==> config.mk <==
export PLATFORM = ihp-sg13g2
export DESIGN_NAME = pipe_shifter
export DESIGN_NICKNAME = d
export VERILOG_FILES = /design/src/rtl/pipe_shifter_pkg.sv /design/src/rtl/shift_stage.sv /design/src/rtl/pipe_shifter.sv
export SDC_FILE = /design/constraint.sdc
export NUM_CORES = 1
export LEC_CHECK = 0
export ABC_AREA = 1
export BUFFER_PORTS_ARGS = -buffer_cell sg13g2_buf_2
export CAP_MARGIN = 25
export CELL_PAD_IN_SITES_DETAIL_PLACEMENT = 0
export CELL_PAD_IN_SITES_GLOBAL_PLACEMENT = 2
export CORE_MARGIN = 20
export CORE_UTILIZATION = 36
export DETAILED_ROUTE_END_ITERATION = 8
export GPL_TIMING_DRIVEN = 0
export PLACE_DENSITY = 0.91
export SLEW_MARGIN = 15
export SYNTH_ARGS = -nofsm -noshare
export SYNTH_HDL_FRONTEND = slang
export SYNTH_SLANG_ARGS = --single-unit
==> constraint.sdc <==
create_clock -name clk -period 1.35 [get_ports clk]
set_input_delay 0.2025 -clock clk [delete_from_list [all_inputs] [get_ports clk]]
set_output_delay 0.2025 -clock clk [all_outputs]
set_load 0.02 [all_outputs]
==> src/rtl/pipe_shifter_pkg.sv <==
// Shared types and stage-partitioning helpers for the pipelined funnel shifter.
package pipe_shifter_pkg;

  typedef enum logic [2:0] {
    OP_SLL = 3'b000,
    OP_SRL = 3'b001,
    OP_SRA = 3'b011,
    OP_ROL = 3'b100,
    OP_ROR = 3'b101
  } shift_op_e;

  // Remainder levels go one each to the earliest stages.
  function automatic int levels_in_stage(input int stage, input int total_levels, input int stages);
    int n;
    n = total_levels / stages;
    if (stage < (total_levels % stages)) begin
      n = n + 32'sd1;
    end else begin
      n = n;
    end
    return n;
  endfunction

  function automatic int first_level(input int stage, input int total_levels, input int stages);
    int f;
    f = 32'sd0;
    for (int i = 32'sd0; i < stage; i++) begin
      f = f + levels_in_stage(i, total_levels, stages);
    end
    return f;
  endfunction

endpackage

==> src/rtl/shift_stage.sv <==
// One pipeline stage of the funnel shifter: a slice of the mux ladder, the
// valid/ready bookkeeping and the payload register. The last stage also applies the output window.
module shift_stage
  import pipe_shifter_pkg::*;
#(
  parameter int XLEN        = 32,
  parameter int TAG_W       = 5,
  parameter int FIRST_LEVEL = 0,
  parameter int NUM_LEVELS  = 1,
  parameter bit IS_LAST     = 1'b1
) (
  input  logic                      clk,
  input  logic                      reset,
  input  logic                      in_valid,
  input  logic [2*XLEN-1:0]         in_fun,
  input  logic [$clog2(XLEN)-1:0]   in_k,
  input  logic                      in_left,
  input  logic [TAG_W-1:0]          in_tag,
  input  logic                      out_ready,
  output logic                      out_valid,
  output logic [2*XLEN-1:0]         out_fun,
  output logic [$clog2(XLEN)-1:0]   out_k,
  output logic                      out_left,
  output logic [TAG_W-1:0]          out_tag
);

  localparam int SW = $clog2(XLEN);

  logic [2*XLEN-1:0] lvl_s;
  logic [2*XLEN-1:0] nxt_fun_s;
  logic [2*XLEN-1:0] fun_r;
  logic [SW-1:0]     k_r;
  logic              left_r;
  logic [TAG_W-1:0]  tag_r;
  logic              valid_r;
  logic              ready_s;
  logic              load_s;

  assign ready_s = !valid_r || out_ready;
  assign load_s  = in_valid && ready_s;

  // Mux levels for this stage (global level g selects on k bit SW-1-g), then the output window.
  always_comb begin
    lvl_s = in_fun;
    for (int g = FIRST_LEVEL; g < FIRST_LEVEL + NUM_LEVELS; g++) begin
      if (in_k[SW-1-g]) begin
        lvl_s = lvl_s >> (32'd1 << (SW - 1 - g));
      end else begin
        lvl_s = lvl_s;
      end
    end
    if (IS_LAST) begin
      if (in_left) begin
        nxt_fun_s = {{XLEN{1'b0}}, lvl_s[XLEN:1]};
      end else begin
        nxt_fun_s = {{XLEN{1'b0}}, lvl_s[XLEN-1:0]};
      end
    end else begin
      nxt_fun_s = lvl_s;
    end
  end

  // Payload register: load on upstream transfer, drop valid once the content leaves.
  always_ff @(posedge clk) begin
    if (reset) begin
      valid_r <= 1'b0;
      fun_r   <= '0;
      k_r     <= '0;
      left_r  <= 1'b0;
      tag_r   <= '0;
    end else if (load_s) begin
      valid_r <= 1'b1;
      fun_r   <= nxt_fun_s;
      k_r     <= in_k;
      left_r  <= in_left;
      tag_r   <= in_tag;
    end else if (out_ready) begin
      valid_r <= 1'b0;
    end else begin
      valid_r <= valid_r;
    end
  end

  assign out_valid = valid_r;
  assign out_fun   = fun_r;
  assign out_k     = k_r;
  assign out_left  = left_r;
  assign out_tag   = tag_r;

endmodule

==> src/rtl/pipe_shifter.sv <==
// Pipelined funnel shifter (SLL/SRL/SRA, plus ROL/ROR when PIPE_SHIFTER_ROTATE_EN
// is defined) with a valid/ready handshake and a pass-through tag.
module pipe_shifter
  import pipe_shifter_pkg::*;
#(
  parameter int XLEN        = 32,
  parameter int PIPE_STAGES = 2,
  parameter int TAG_W       = 5
) (
  input  logic                    clk,
  input  logic                    reset,
  input  logic                    in_valid,
  output logic                    in_ready,
  input  logic [XLEN-1:0]         in_a,
  input  logic [$clog2(XLEN)-1:0] in_shamt,
  input  logic [2:0]              in_op,
  input  logic [TAG_W-1:0]        in_tag,
  output logic                    out_valid,
  input  logic                    out_ready,
  output logic [XLEN-1:0]         out_y,
  output logic [TAG_W-1:0]        out_tag
);

  localparam int SW = $clog2(XLEN);

  shift_op_e         op_s;
  logic [2*XLEN-1:0] fun0_s;
  logic [SW-1:0]     k0_s;
  logic              left0_s;

  logic              valid_s [PIPE_STAGES+1];
  logic              ready_s [PIPE_STAGES+1];
  logic [2*XLEN-1:0] fun_s   [PIPE_STAGES+1];
  logic [SW-1:0]     k_s     [PIPE_STAGES+1];
  logic              left_s  [PIPE_STAGES+1];
  logic [TAG_W-1:0]  tag_s   [PIPE_STAGES+1];
  logic              unused_s;

  // Op decode; without rotate support bit 2 is don't-care.
  always_comb begin
    case (in_op)
      3'b000, 3'b010: op_s = OP_SLL;
      3'b001:         op_s = OP_SRL;
      3'b011:         op_s = OP_SRA;
`ifdef PIPE_SHIFTER_ROTATE_EN
      3'b100, 3'b110: op_s = OP_ROL;
      3'b101, 3'b111: op_s = OP_ROR;
`else
      3'b100, 3'b110: op_s = OP_SLL;
      3'b101:         op_s = OP_SRL;
      3'b111:         op_s = OP_SRA;
`endif
      default:        op_s = OP_SLL;
    endcase
  end

  // Funnel {hi, lo} and right-shift amount; left ops shift right by ~s and take window [XLEN:1].
  always_comb begin
    case (op_s)
      OP_SLL:  fun0_s = {in_a, {XLEN{1'b0}}};
      OP_SRL:  fun0_s = {{XLEN{1'b0}}, in_a};
      OP_SRA:  fun0_s = {{XLEN{in_a[XLEN-1]}}, in_a};
`ifdef PIPE_SHIFTER_ROTATE_EN
      OP_ROL:  fun0_s = {in_a, in_a};
      OP_ROR:  fun0_s = {in_a, in_a};
`endif
      default: fun0_s = {in_a, {XLEN{1'b0}}};
    endcase
    left0_s = (op_s == OP_SLL) || (op_s == OP_ROL);
    if (left0_s) begin
      k0_s = ~in_shamt;
    end else begin
      k0_s = in_shamt;
    end
  end

  assign valid_s[0] = in_valid && !reset;
  assign fun_s[0]   = fun0_s;
  assign k_s[0]     = k0_s;
  assign left_s[0]  = left0_s;
  assign tag_s[0]   = in_tag;

  // Combinational ready chain from the consumer back to the input.
  always_comb begin
    ready_s[PIPE_STAGES] = out_ready;
    for (int i = PIPE_STAGES - 1; i >= 0; i--) begin
      ready_s[i] = !valid_s[i+1] || ready_s[i+1];
    end
  end

  assign in_ready = ready_s[0] && !reset;

  for (genvar i = 0; i < PIPE_STAGES; i++) begin : g_stage
    shift_stage #(
      .XLEN        (XLEN),
      .TAG_W       (TAG_W),
      .FIRST_LEVEL (first_level(i, SW, PIPE_STAGES)),
      .NUM_LEVELS  (levels_in_stage(i, SW, PIPE_STAGES)),
      .IS_LAST     (i == PIPE_STAGES - 1)
    ) u_stage (
      .clk       (clk),
      .reset     (reset),
      .in_valid  (valid_s[i]),
      .in_fun    (fun_s[i]),
      .in_k      (k_s[i]),
      .in_left   (left_s[i]),
      .in_tag    (tag_s[i]),
      .out_ready (ready_s[i+1]),
      .out_valid (valid_s[i+1]),
      .out_fun   (fun_s[i+1]),
      .out_k     (k_s[i+1]),
      .out_left  (left_s[i+1]),
      .out_tag   (tag_s[i+1])
    );
  end

  assign out_valid = valid_s[PIPE_STAGES];
  assign out_y     = fun_s[PIPE_STAGES][XLEN-1:0];
  assign out_tag   = tag_s[PIPE_STAGES];

  assign unused_s = ^{fun_s[PIPE_STAGES][2*XLEN-1:XLEN], k_s[PIPE_STAGES], left_s[PIPE_STAGES]};

endmodule
==> impl_metrics.json, run 1 <==
{
  "cts_root_buffer": "buf_8",
  "synth.avg_cell_area_um2": 11.9,
  "clockPowerShare_pct": 33.0,
  "p_sw_uw": 1940,
  "hold_viol": 0,
  "fin_crit_sh_pct": 95.7,
  "setup_violations": 0,
  "grtUsageTotal_pct": 8.82,
  "hp-class": "input port to flop",
  "cp.arrival_ps": 1470,
  "drv_fanout": 1,
  "synth_top_area_share_pct": 33.2,
  "instances_no_fill": 1303,
  "grt_max_degree": 17,
  "io_buffer_count": 83,
  "drtPass1Iterations": 4,
  "cts_buffer_depth": 2,
  "initialDrtViolationCount": 436,
  "nFillCells": 2204,
  "crit_fanout": 8,
  "post-place-ws_ps": -620,
  "hpwl_um": 27400,
  "clock.fmax_mhz": 774,
  "dieArea_um2": 50400,
  "p_int_uw": 6030,
  "ys_ff_latch": 83,
  "violations": "fanout limit",
  "diodes": 0,
  "cts_buffers": 17,
  "vias": 7303,
  "clock_skew_ps": 7.09,
  "areaGrowthSynthToFinish_pct": 24.2,
  "switching_share_pct": 24.4,
  "placeableCoreArea_um2": 33400,
  "final_common_cell": "nand2_1",
  "drive_gt1_share_pct": 18.4,
  "mostFrequentLayoutCells": "nand2_1, nand3_1, buf_2",
  "grt_pass1_vias": 7644,
  "grt_overflow": 0,
  "power.share.combinational_pct": 21.0,
  "synth_top_cell_by_area": "dfrbpq_1",
  "synth-compound-area-share_pct": 10.0,
  "die-width_um": 225,
  "fp.dieH_um": 225,
  "routed_wl_um": 33200,
  "wl_metal4_um": 1370,
  "wl_metal2_um": 17500,
  "synthXorXnorAreaFrac_pct": 0.710,
  "power.total_uw": 7970,
  "vias_per_cell": 5.60,
  "synth_area_leaders": "dfrbpq_1, nand2_1, nand3_1",
  "utilization_pct": 45.6,
  "hold_ws_ps": 79.7,
  "p_leak_uw": 1.19,
  "drc": 0,
  "yosys_warnings": 1,
  "drv_slew": 0,
  "muxShareOfSynthArea_pct": 2.66,
  "dr_wl_metal3_um": 14300,
  "h-tree-depth": 4,
  "clkLatencyLatePin_ps": 300,
  "tightest_slew_ps": 281,
  "nNetsFinal": 1341,
  "crit_type": "input port to flop",
  "nWellTaps": 0,
  "seq_area_frac_synth_pct": 33.2,
  "syn_area_um2": 12300,
  "rsz0062_at_grt": "yes",
  "synth_cells": 1028,
  "worst_slack_ps": 58.2,
  "min_period_ps": 1290,
  "rows": 48,
  "synth.distinct_cells": 27,
  "status": "complete, but fails checks",
  "ir_drop_v": 0.00817,
  "ioPinCount": 88,
  "cp-end-kind": "flop",
  "clk_pin_slew_ps": 30,
  "routedWlPerCell_um": 25.4,
  "synth_comb_area_leader": "simple AND/OR/NAND/NOR gates",
  "synth_ff_type": "dfrbpq_1",
  "cp-start-kind": "input port",
  "antenna_found_initial": 0,
  "max_cap_violations": 0,
  "place_congestion": 0.514,
  "initial_core_util_pct": 36.7,
  "postRouteAntennaNets": 0,
  "seqPwrFrac_pct": 46.0,
  "synth-simple-area-share_pct": 40.6,
  "powerDensity_nw_per_um2": 523,
  "cts_tree": "done",
  "placed_cells": 1269,
  "cts_sinks": 83,
  "grt_pass1_wl_um": 51300,
  "slew_headroom_pct": 88.8,
  "required_ps": 1530
}
==> power groups by stage <==
stage	logic (uW)	clock network, uW	registers (uW)
2_1_floorplan	1070	0	3660
3_3_place_gp	1510	0	3690
3_5_place_dp	1590	0	3700
4_1_cts	1610	2680	3670
5_1_grt	1860	2790	3680
6_report	1670	2630	3670
==> through the flow <==
stage,setup TNS (ps),area [um^2]
2_1_floorplan,0,12900
3_3_place_gp,-3.27,13600
3_5_place_dp,-24700,14200
4_1_cts,0,15000
5_1_grt,-20.5,15200
6_report,0,15200
==> metal layers <==
layer	vias up	share of wire [%]	GRT usage, %
Metal1	3825	-	-
Metal2	3272	53	22.2
Metal3	206	43	13.7
Metal4	0	4.1	0.363
Metal5	-	0	0
==> critical path, cell delays in order <==
cell,delay (ps)
buf_8,60
buf_4,100
inv_2,60
buf_8,80
buf_2,150
buf_8,110
buf_2,140
nand3_1,120
nand3_1,70
nand2_1,120
nand2_1,60
nand3_1,130
nand2_1,50
==> path summary, 6_finish.rpt <==
check	startpoint	slack [ps]	depth (start not counted)	end
worst max-delay path	in_shamt[4]	60	13	g_stage[0].u_stage.out_fun[31]
worst min-delay path	in_tag[3]	80	3	g_stage[0].u_stage.out_tag[3]
worst max register to register	g_stage[0].u_stage.out_k[1]	80	12	g_stage[1].u_stage.out_fun[0]
worst min register to register	g_stage[1].u_stage.out_tag[4]	290	2	g_stage[1].u_stage.out_tag[4]
==> cells in the mapped netlist (18+ instances only) <==
library cell / number
nand3_1: 163
nor3_1: 34
dfrbpq_1: 83
inv_1: 64
a21oi_1: 85
buf_2: 29
nand2_1: 206
nand2b_1: 28
o21ai_1: 47
nand2_2: 30
mux2_1: 18
buf_1: 58
nor2b_1: 32
nor2_1: 105
==> cells by family (layout without fill, tap and decap cells) <==
family	count (synthesis)	in the layout
xor+xnor	6	6
simple gates	604	604
compound gates	135	135
buf+inv	181	374
mux	18	18
flops	83	83
other cells	1	83
==> sequential cells by signal, summed over array words and instances, names as in the netlist <==
name                       count
g_stage.u_stage.out_fun       68
g_stage.u_stage.out_left       1
g_stage.u_stage.out_tag       10
g_stage.u_stage.out_valid      2
g_stage.u_stage.out_k          2
==> cell type report <==
cell class	instances	area, um^2	share of cell area (%)
Sequential cell	83	4070	26.7
Inverter	69	410	2.69
Tie cell	83	602	3.95
Clock inverter	13	70.8	0.464
Timing Repair Buffer	163	1440	9.42
Buffer	112	1170	7.67
Clock buffer	17	749	4.92
Multi-Input combinational cell	763	6740	44.2
==> what timing repair did <==
action	in CTS	in global routing
hold buffers	0	0
pin swaps	3	13
endpoints found under the setup margin	68	66
setup buffers	1	3
gates resized for setup	18	36
No activity file was read; power rests on OpenSTA's default activity.
==> run 2: changes to the inputs <==
--- a/config.mk
+++ b/config.mk
@@ -10,7 +10,6 @@
 export CAP_MARGIN = 25
 export CELL_PAD_IN_SITES_DETAIL_PLACEMENT = 0
 export CELL_PAD_IN_SITES_GLOBAL_PLACEMENT = 2
-export CORE_MARGIN = 20
 export CORE_UTILIZATION = 36
 export DETAILED_ROUTE_END_ITERATION = 8
 export GPL_TIMING_DRIVEN = 0
==> impl_metrics.json, run 2 (synthesized netlist as in run 1, its figures left out) <==
{
  "fp.dieH_um": 220,
  "routedWlPerCell_um": 25.2,
  "cts_buffers": 17,
  "cts_hold_buf": 0,
  "hpwl_um": 27300,
  "power.total_uw": 7970,
  "vias_per_cell": 5.61,
  "wl_metal2_um": 16700,
  "fin_crit_sh_pct": 97.0,
  "clock_skew_ps": 10.0,
  "grt_pass1_wl_um": 50000,
  "cts_buffer_depth": 2,
  "h-tree-depth": 4,
  "initial_core_util_pct": 36.7,
  "drv_fanout": 1,
  "clkLatencyLatePin_ps": 300,
  "crit_fanout": 8,
  "cp-end-kind": "flop",
  "status": "complete, but fails checks",
  "cp-start-kind": "input port",
  "io_buffer_count": 83,
  "areaGrowthSynthToFinish_pct": 24.5,
  "dieArea_um2": 48200,
  "crit_type": "input port to flop",
  "final_common_cell": "nand2_1",
  "violations": "fanout limit",
  "ir_drop_v": 0.0348,
  "utilization_pct": 45.7,
  "cts_root_buffer": "buf_8",
  "clk_pin_slew_ps": 30,
  "grtUsageTotal_pct": 9.16,
  "cp.arrival_ps": 1490,
  "nNetsFinal": 1341,
  "tightest_slew_ps": 295,
  "ioPinCount": 88,
  "largest_reg_flops": 68,
  "max_cap_violations": 0,
  "max_stage_delay_ps": 140,
  "powerDensity_nw_per_um2": 522,
  "placed_cells": 1269,
  "hp-class": "input port to flop",
  "antenna_found_initial": 0,
  "hold_viol": 0,
  "dr_wl_metal3_um": 14300,
  "r2r_setup_slack_ps": 110,
  "cp_slowest_cell": "buf_2",
  "rsz0062_at_grt": "no",
  "drtPass1Iterations": 4,
  "routed_wl_um": 32800,
  "cts_sinks": 83,
  "die-width_um": 220,
  "rows": 48,
  "grt_overflow": 0,
  "grt_pass1_vias": 7470,
  "postRouteAntennaNets": 0,
  "min_period_ps": 1310,
  "required_ps": 1530,
  "cts_tree": "done",
  "initialDrtViolationCount": 507,
  "drc": 0,
  "wl_metal4_um": 1770,
  "drv_slew": 0,
  "setup_tns_ps": 0,
  "grt_max_degree": 17,
  "clock.fmax_mhz": 764,
  "slew_headroom_pct": 88.2,
  "mostFrequentLayoutCells": "nand2_1, nand3_1, buf_2",
  "setup_violations": 0,
  "drive_gt1_share_pct": 18.8,
  "worstPathCellList": "buf_8 -> buf_2 -> inv_2 -> buf_8 -> buf_4 -> buf_8 -> buf_2 -> nand3_1 -> nand3_1 -> nand2_1 -> nand2_1 -> nand3_1 -> nand2_1",
  "diodes": 0,
  "vias": 7316,
  "nWellTaps": 0,
  "place_congestion": 0.523,
  "p_leak_uw": 1.19,
  "placeableCoreArea_um2": 33400,
  "instances_no_fill": 1303
}
==> run 2: layer usage <==
metal / track usage, % / part of all wire [%] / vias up
Metal5: 0 / 0.12 / -
Metal4: 0.191 / 5.4 / 8
Metal3: 14.3 / 44 / 245
Metal2: 23.0 / 51 / 3241
Metal1: - / - / 3822
==> run 2: repair_timing <==
action	4_1_cts	5_1_grt
hold endpoints to repair	0	0
setup buffers	2	2
gates resized for setup	14	46
pin swaps	4	15
endpoints found under the setup margin	67	63
==> run 2: per-stage QoR <==
stage	hold slack (ps)	setup WS, ps	instance area, um^2
6_report	85.7	41.0	15300
5_1_grt	71.4	3.86	15300
4_1_cts	69.7	1.06	15000
3_5_place_dp	279	-608	14200
3_3_place_gp	277	7.53	13600
2_1_floorplan	274	272	12900
==> run 2: layout make-up <==
class | instances | area, um^2
fill | 2198 | 18200
timing repair buffer | 163 | 1440
multi-input combinational | 763 | 6770
sequential | 83 | 4070
clock inverter | 13 | 70.8
clock buffer | 17 | 749
buffer | 112 | 1170
tie | 83 | 602
inverter | 69 | 408
==> run 2: path summary, 6_finish.rpt <==
check	startpoint	endpoint	cells past startpoint
hold reg to reg	g_stage[1].u_stage.out_tag[0]	g_stage[1].u_stage.out_tag[0]	2
hold / removal	in_tag[0]	g_stage[0].u_stage.out_tag[0]	3
setup / recovery	in_shamt[4]	g_stage[0].u_stage.out_fun[12]	13
setup reg to reg	g_stage[0].u_stage.out_k[1]	g_stage[1].u_stage.out_fun[30]	12
==> run 2: worst max-delay path: cells and delay by family <==
kind	cells	cell delay, ps
buf+inv	7	730
simple gates	6	550
==> run 2: power breakdown <==
| part | internal, uW | total (uW) | switching [uW] |
|---|---|---|---|
| combinational | 649 | 1680 | 1030 |
| sequential | 3580 | 3660 | 84.6 |
| clock | 1800 | 2630 | 824 |
| total | 6030 | 7970 | 1940 |
==> run 3: changes to the inputs <==
--- a/config.mk
+++ b/config.mk
@@ -7,7 +7,7 @@
 export LEC_CHECK = 0
 export ABC_AREA = 1
 export BUFFER_PORTS_ARGS = -buffer_cell sg13g2_buf_2
-export CAP_MARGIN = 25
+export CAP_MARGIN = 20
 export CELL_PAD_IN_SITES_DETAIL_PLACEMENT = 0
 export CELL_PAD_IN_SITES_GLOBAL_PLACEMENT = 2
 export CORE_UTILIZATION = 36
==> constraint.sdc (replaced) <==
create_clock -name clk -period 1.5 [get_ports clk]
set_input_delay 0.225 -clock clk [delete_from_list [all_inputs] [get_ports clk]]
set_output_delay 0.225 -clock clk [all_outputs]
set_load 0.02 [all_outputs]
==> impl_metrics.json, run 3 (synthesized netlist as in run 1, its figures left out) <==
{
  "status": "complete, but fails checks",
  "violations": "fanout limit",
  "ioPinCount": 88,
  "wl_metal2_um": 16800,
  "grt_pass1_vias": 7463,
  "crit_start": "in_shamt[3]",
  "routedWlPerCell_um": 25.1,
  "rsz0062_at_grt": "no",
  "cts_root_buffer": "buf_8",
  "final_common_cell": "nand2_1",
  "hp-class": "input port to flop",
  "drv_fanout": 1,
  "cts_buffer_depth": 2,
  "p_int_uw": 5400,
  "initial_core_util_pct": 36.7,
  "cts_buffers": 17,
  "nNetsFinal": 1340,
  "min_period_ps": 1410,
  "clockPowerShare_pct": 33.1,
  "die-width_um": 220,
  "io_buffer_count": 83,
  "diodes": 0,
  "postRouteAntennaNets": 0,
  "instances_no_fill": 1302,
  "clock.fmax_mhz": 708,
  "cp-end-kind": "flop",
  "cts_tree": "done",
  "utilization_pct": 45.0,
  "min_from": "in_tag[0]",
  "hpwl_um": 27300,
  "seqPwrFrac_pct": 46.3,
  "cp.arrival_ps": 1590,
  "nWellTaps": 0,
  "worst_slack_ps": 87.8,
  "clkLatencyLatePin_ps": 300,
  "wl_metal4_um": 1630,
  "power.total_uw": 7120,
  "dieArea_um2": 48200,
  "vias_per_cell": 5.60,
  "slew_headroom_pct": 88.1,
  "r2r_start": "g_stage[0].u_stage.out_k[1]",
  "ir_drop_v": 0.0160,
  "clk_pin_slew_ps": 30,
  "power.share.combinational_pct": 20.5,
  "initialDrtViolationCount": 526,
  "grt_pass1_wl_um": 50000,
  "fin_crit_sh_pct": 94.1,
  "hold_viol": 0,
  "routed_wl_um": 32700,
  "crit_fanout": 8,
  "h-tree-depth": 4,
  "post-place-ws_ps": -480,
  "fp.dieH_um": 220,
  "drc": 0,
  "tightest_slew_ps": 297,
  "largest_reg_flops": 68,
  "vias": 7297,
  "cts_sinks": 83,
  "placeableCoreArea_um2": 33400,
  "grtUsageTotal_pct": 9.16,
  "switching_share_pct": 24.2,
  "powerDensity_nw_per_um2": 474,
  "placed_cells": 1269,
  "rows": 48,
  "crit_type": "input port to flop",
  "grt_max_degree": 17,
  "p_sw_uw": 1720,
  "setup_violations": 0,
  "mostFrequentLayoutCells": "nand2_1, nand3_1, buf_2",
  "grt_overflow": 0,
  "drive_gt1_share_pct": 16.1,
  "place_congestion": 0.523,
  "cp-start-kind": "input port",
  "required_ps": 1680,
  "antenna_found_initial": 0,
  "areaGrowthSynthToFinish_pct": 22.6,
  "clock_skew_ps": 9.84,
  "drv_slew": 0,
  "drtPass1Iterations": 5,
  "max_cap_violations": 0,
  "p_leak_uw": 1.20,
  "dr_wl_metal3_um": 14200,
  "cts_hold_buf": 0
}
==> run 3: area by class of cell <==
class | count | area [um^2]
fillers | 2212 | 18400
multi-input cells | 763 | 6630
flip-flops and latches | 83 | 4070
repair buffers | 162 | 1350
plain buffers | 112 | 1160
clock buffers | 17 | 749
tie cells | 83 | 602
inverters | 69 | 408
clock inverters | 13 | 70.8
==> run 3: final timing paths <==
| check | endpoint | slack [ps] | cells after the start |
|---|---|---|---|
| worst max register to register | g_stage[1].u_stage.out_fun[7] | 110 | 11 |
| worst min-delay path | g_stage[0].u_stage.out_tag[0] | 110 | 3 |
| worst max-delay path | g_stage[0].u_stage.out_fun[35] | 90 | 12 |
| worst min register to register | g_stage[1].u_stage.out_tag[0] | 280 | 2 |
==> run 3: routing by layer <==
metal	global-route usage (%)	vias to the layer above	share of wire (%)
Metal1	-	3818	-
Metal4	0.191	2	5.0
Metal2	23.0	3245	51
Metal5	0	-	0.064
Metal3	14.3	232	44
==> run 3: through the flow <==
step | hold WS, ps | cell area, um^2 | TNS (ps)
global route | 93.9 | 15000 | 0
CTS | 92.2 | 15000 | 0
detailed placement | 279 | 14200 | -14120
floorplan | 274 | 12900 | 0
finish | 109 | 15000 | 0
global placement | 277 | 13600 | 0
==> run 3: repair_timing <==
item | in CTS | in global routing
pin swaps | 1 | 4
setup endpoints to repair | 50 | 57
setup buffers | 1 | 2
resized for setup | 5 | 10
==> run 3: worst max-delay path: stages <==
cell	delay (ps)
buf_2	70
xnor2_1	90
buf_4	110
inv_4	30
buf_1	180
buf_4	170
buf_1	210
nand3_1	190
nand3_1	80
nand2_1	120
nand2_1	60
nand2_1	40
==> run 3: power groups by stage <==
stage | logic [uW] | clock network (uW) | registers [uW]
2_1_floorplan | 967 | 0 | 3300
3_3_place_gp | 1360 | 0 | 3320
3_5_place_dp | 1430 | 0 | 3330
4_1_cts | 1440 | 2420 | 3300
5_1_grt | 1620 | 2510 | 3310
6_report | 1460 | 2360 | 3300
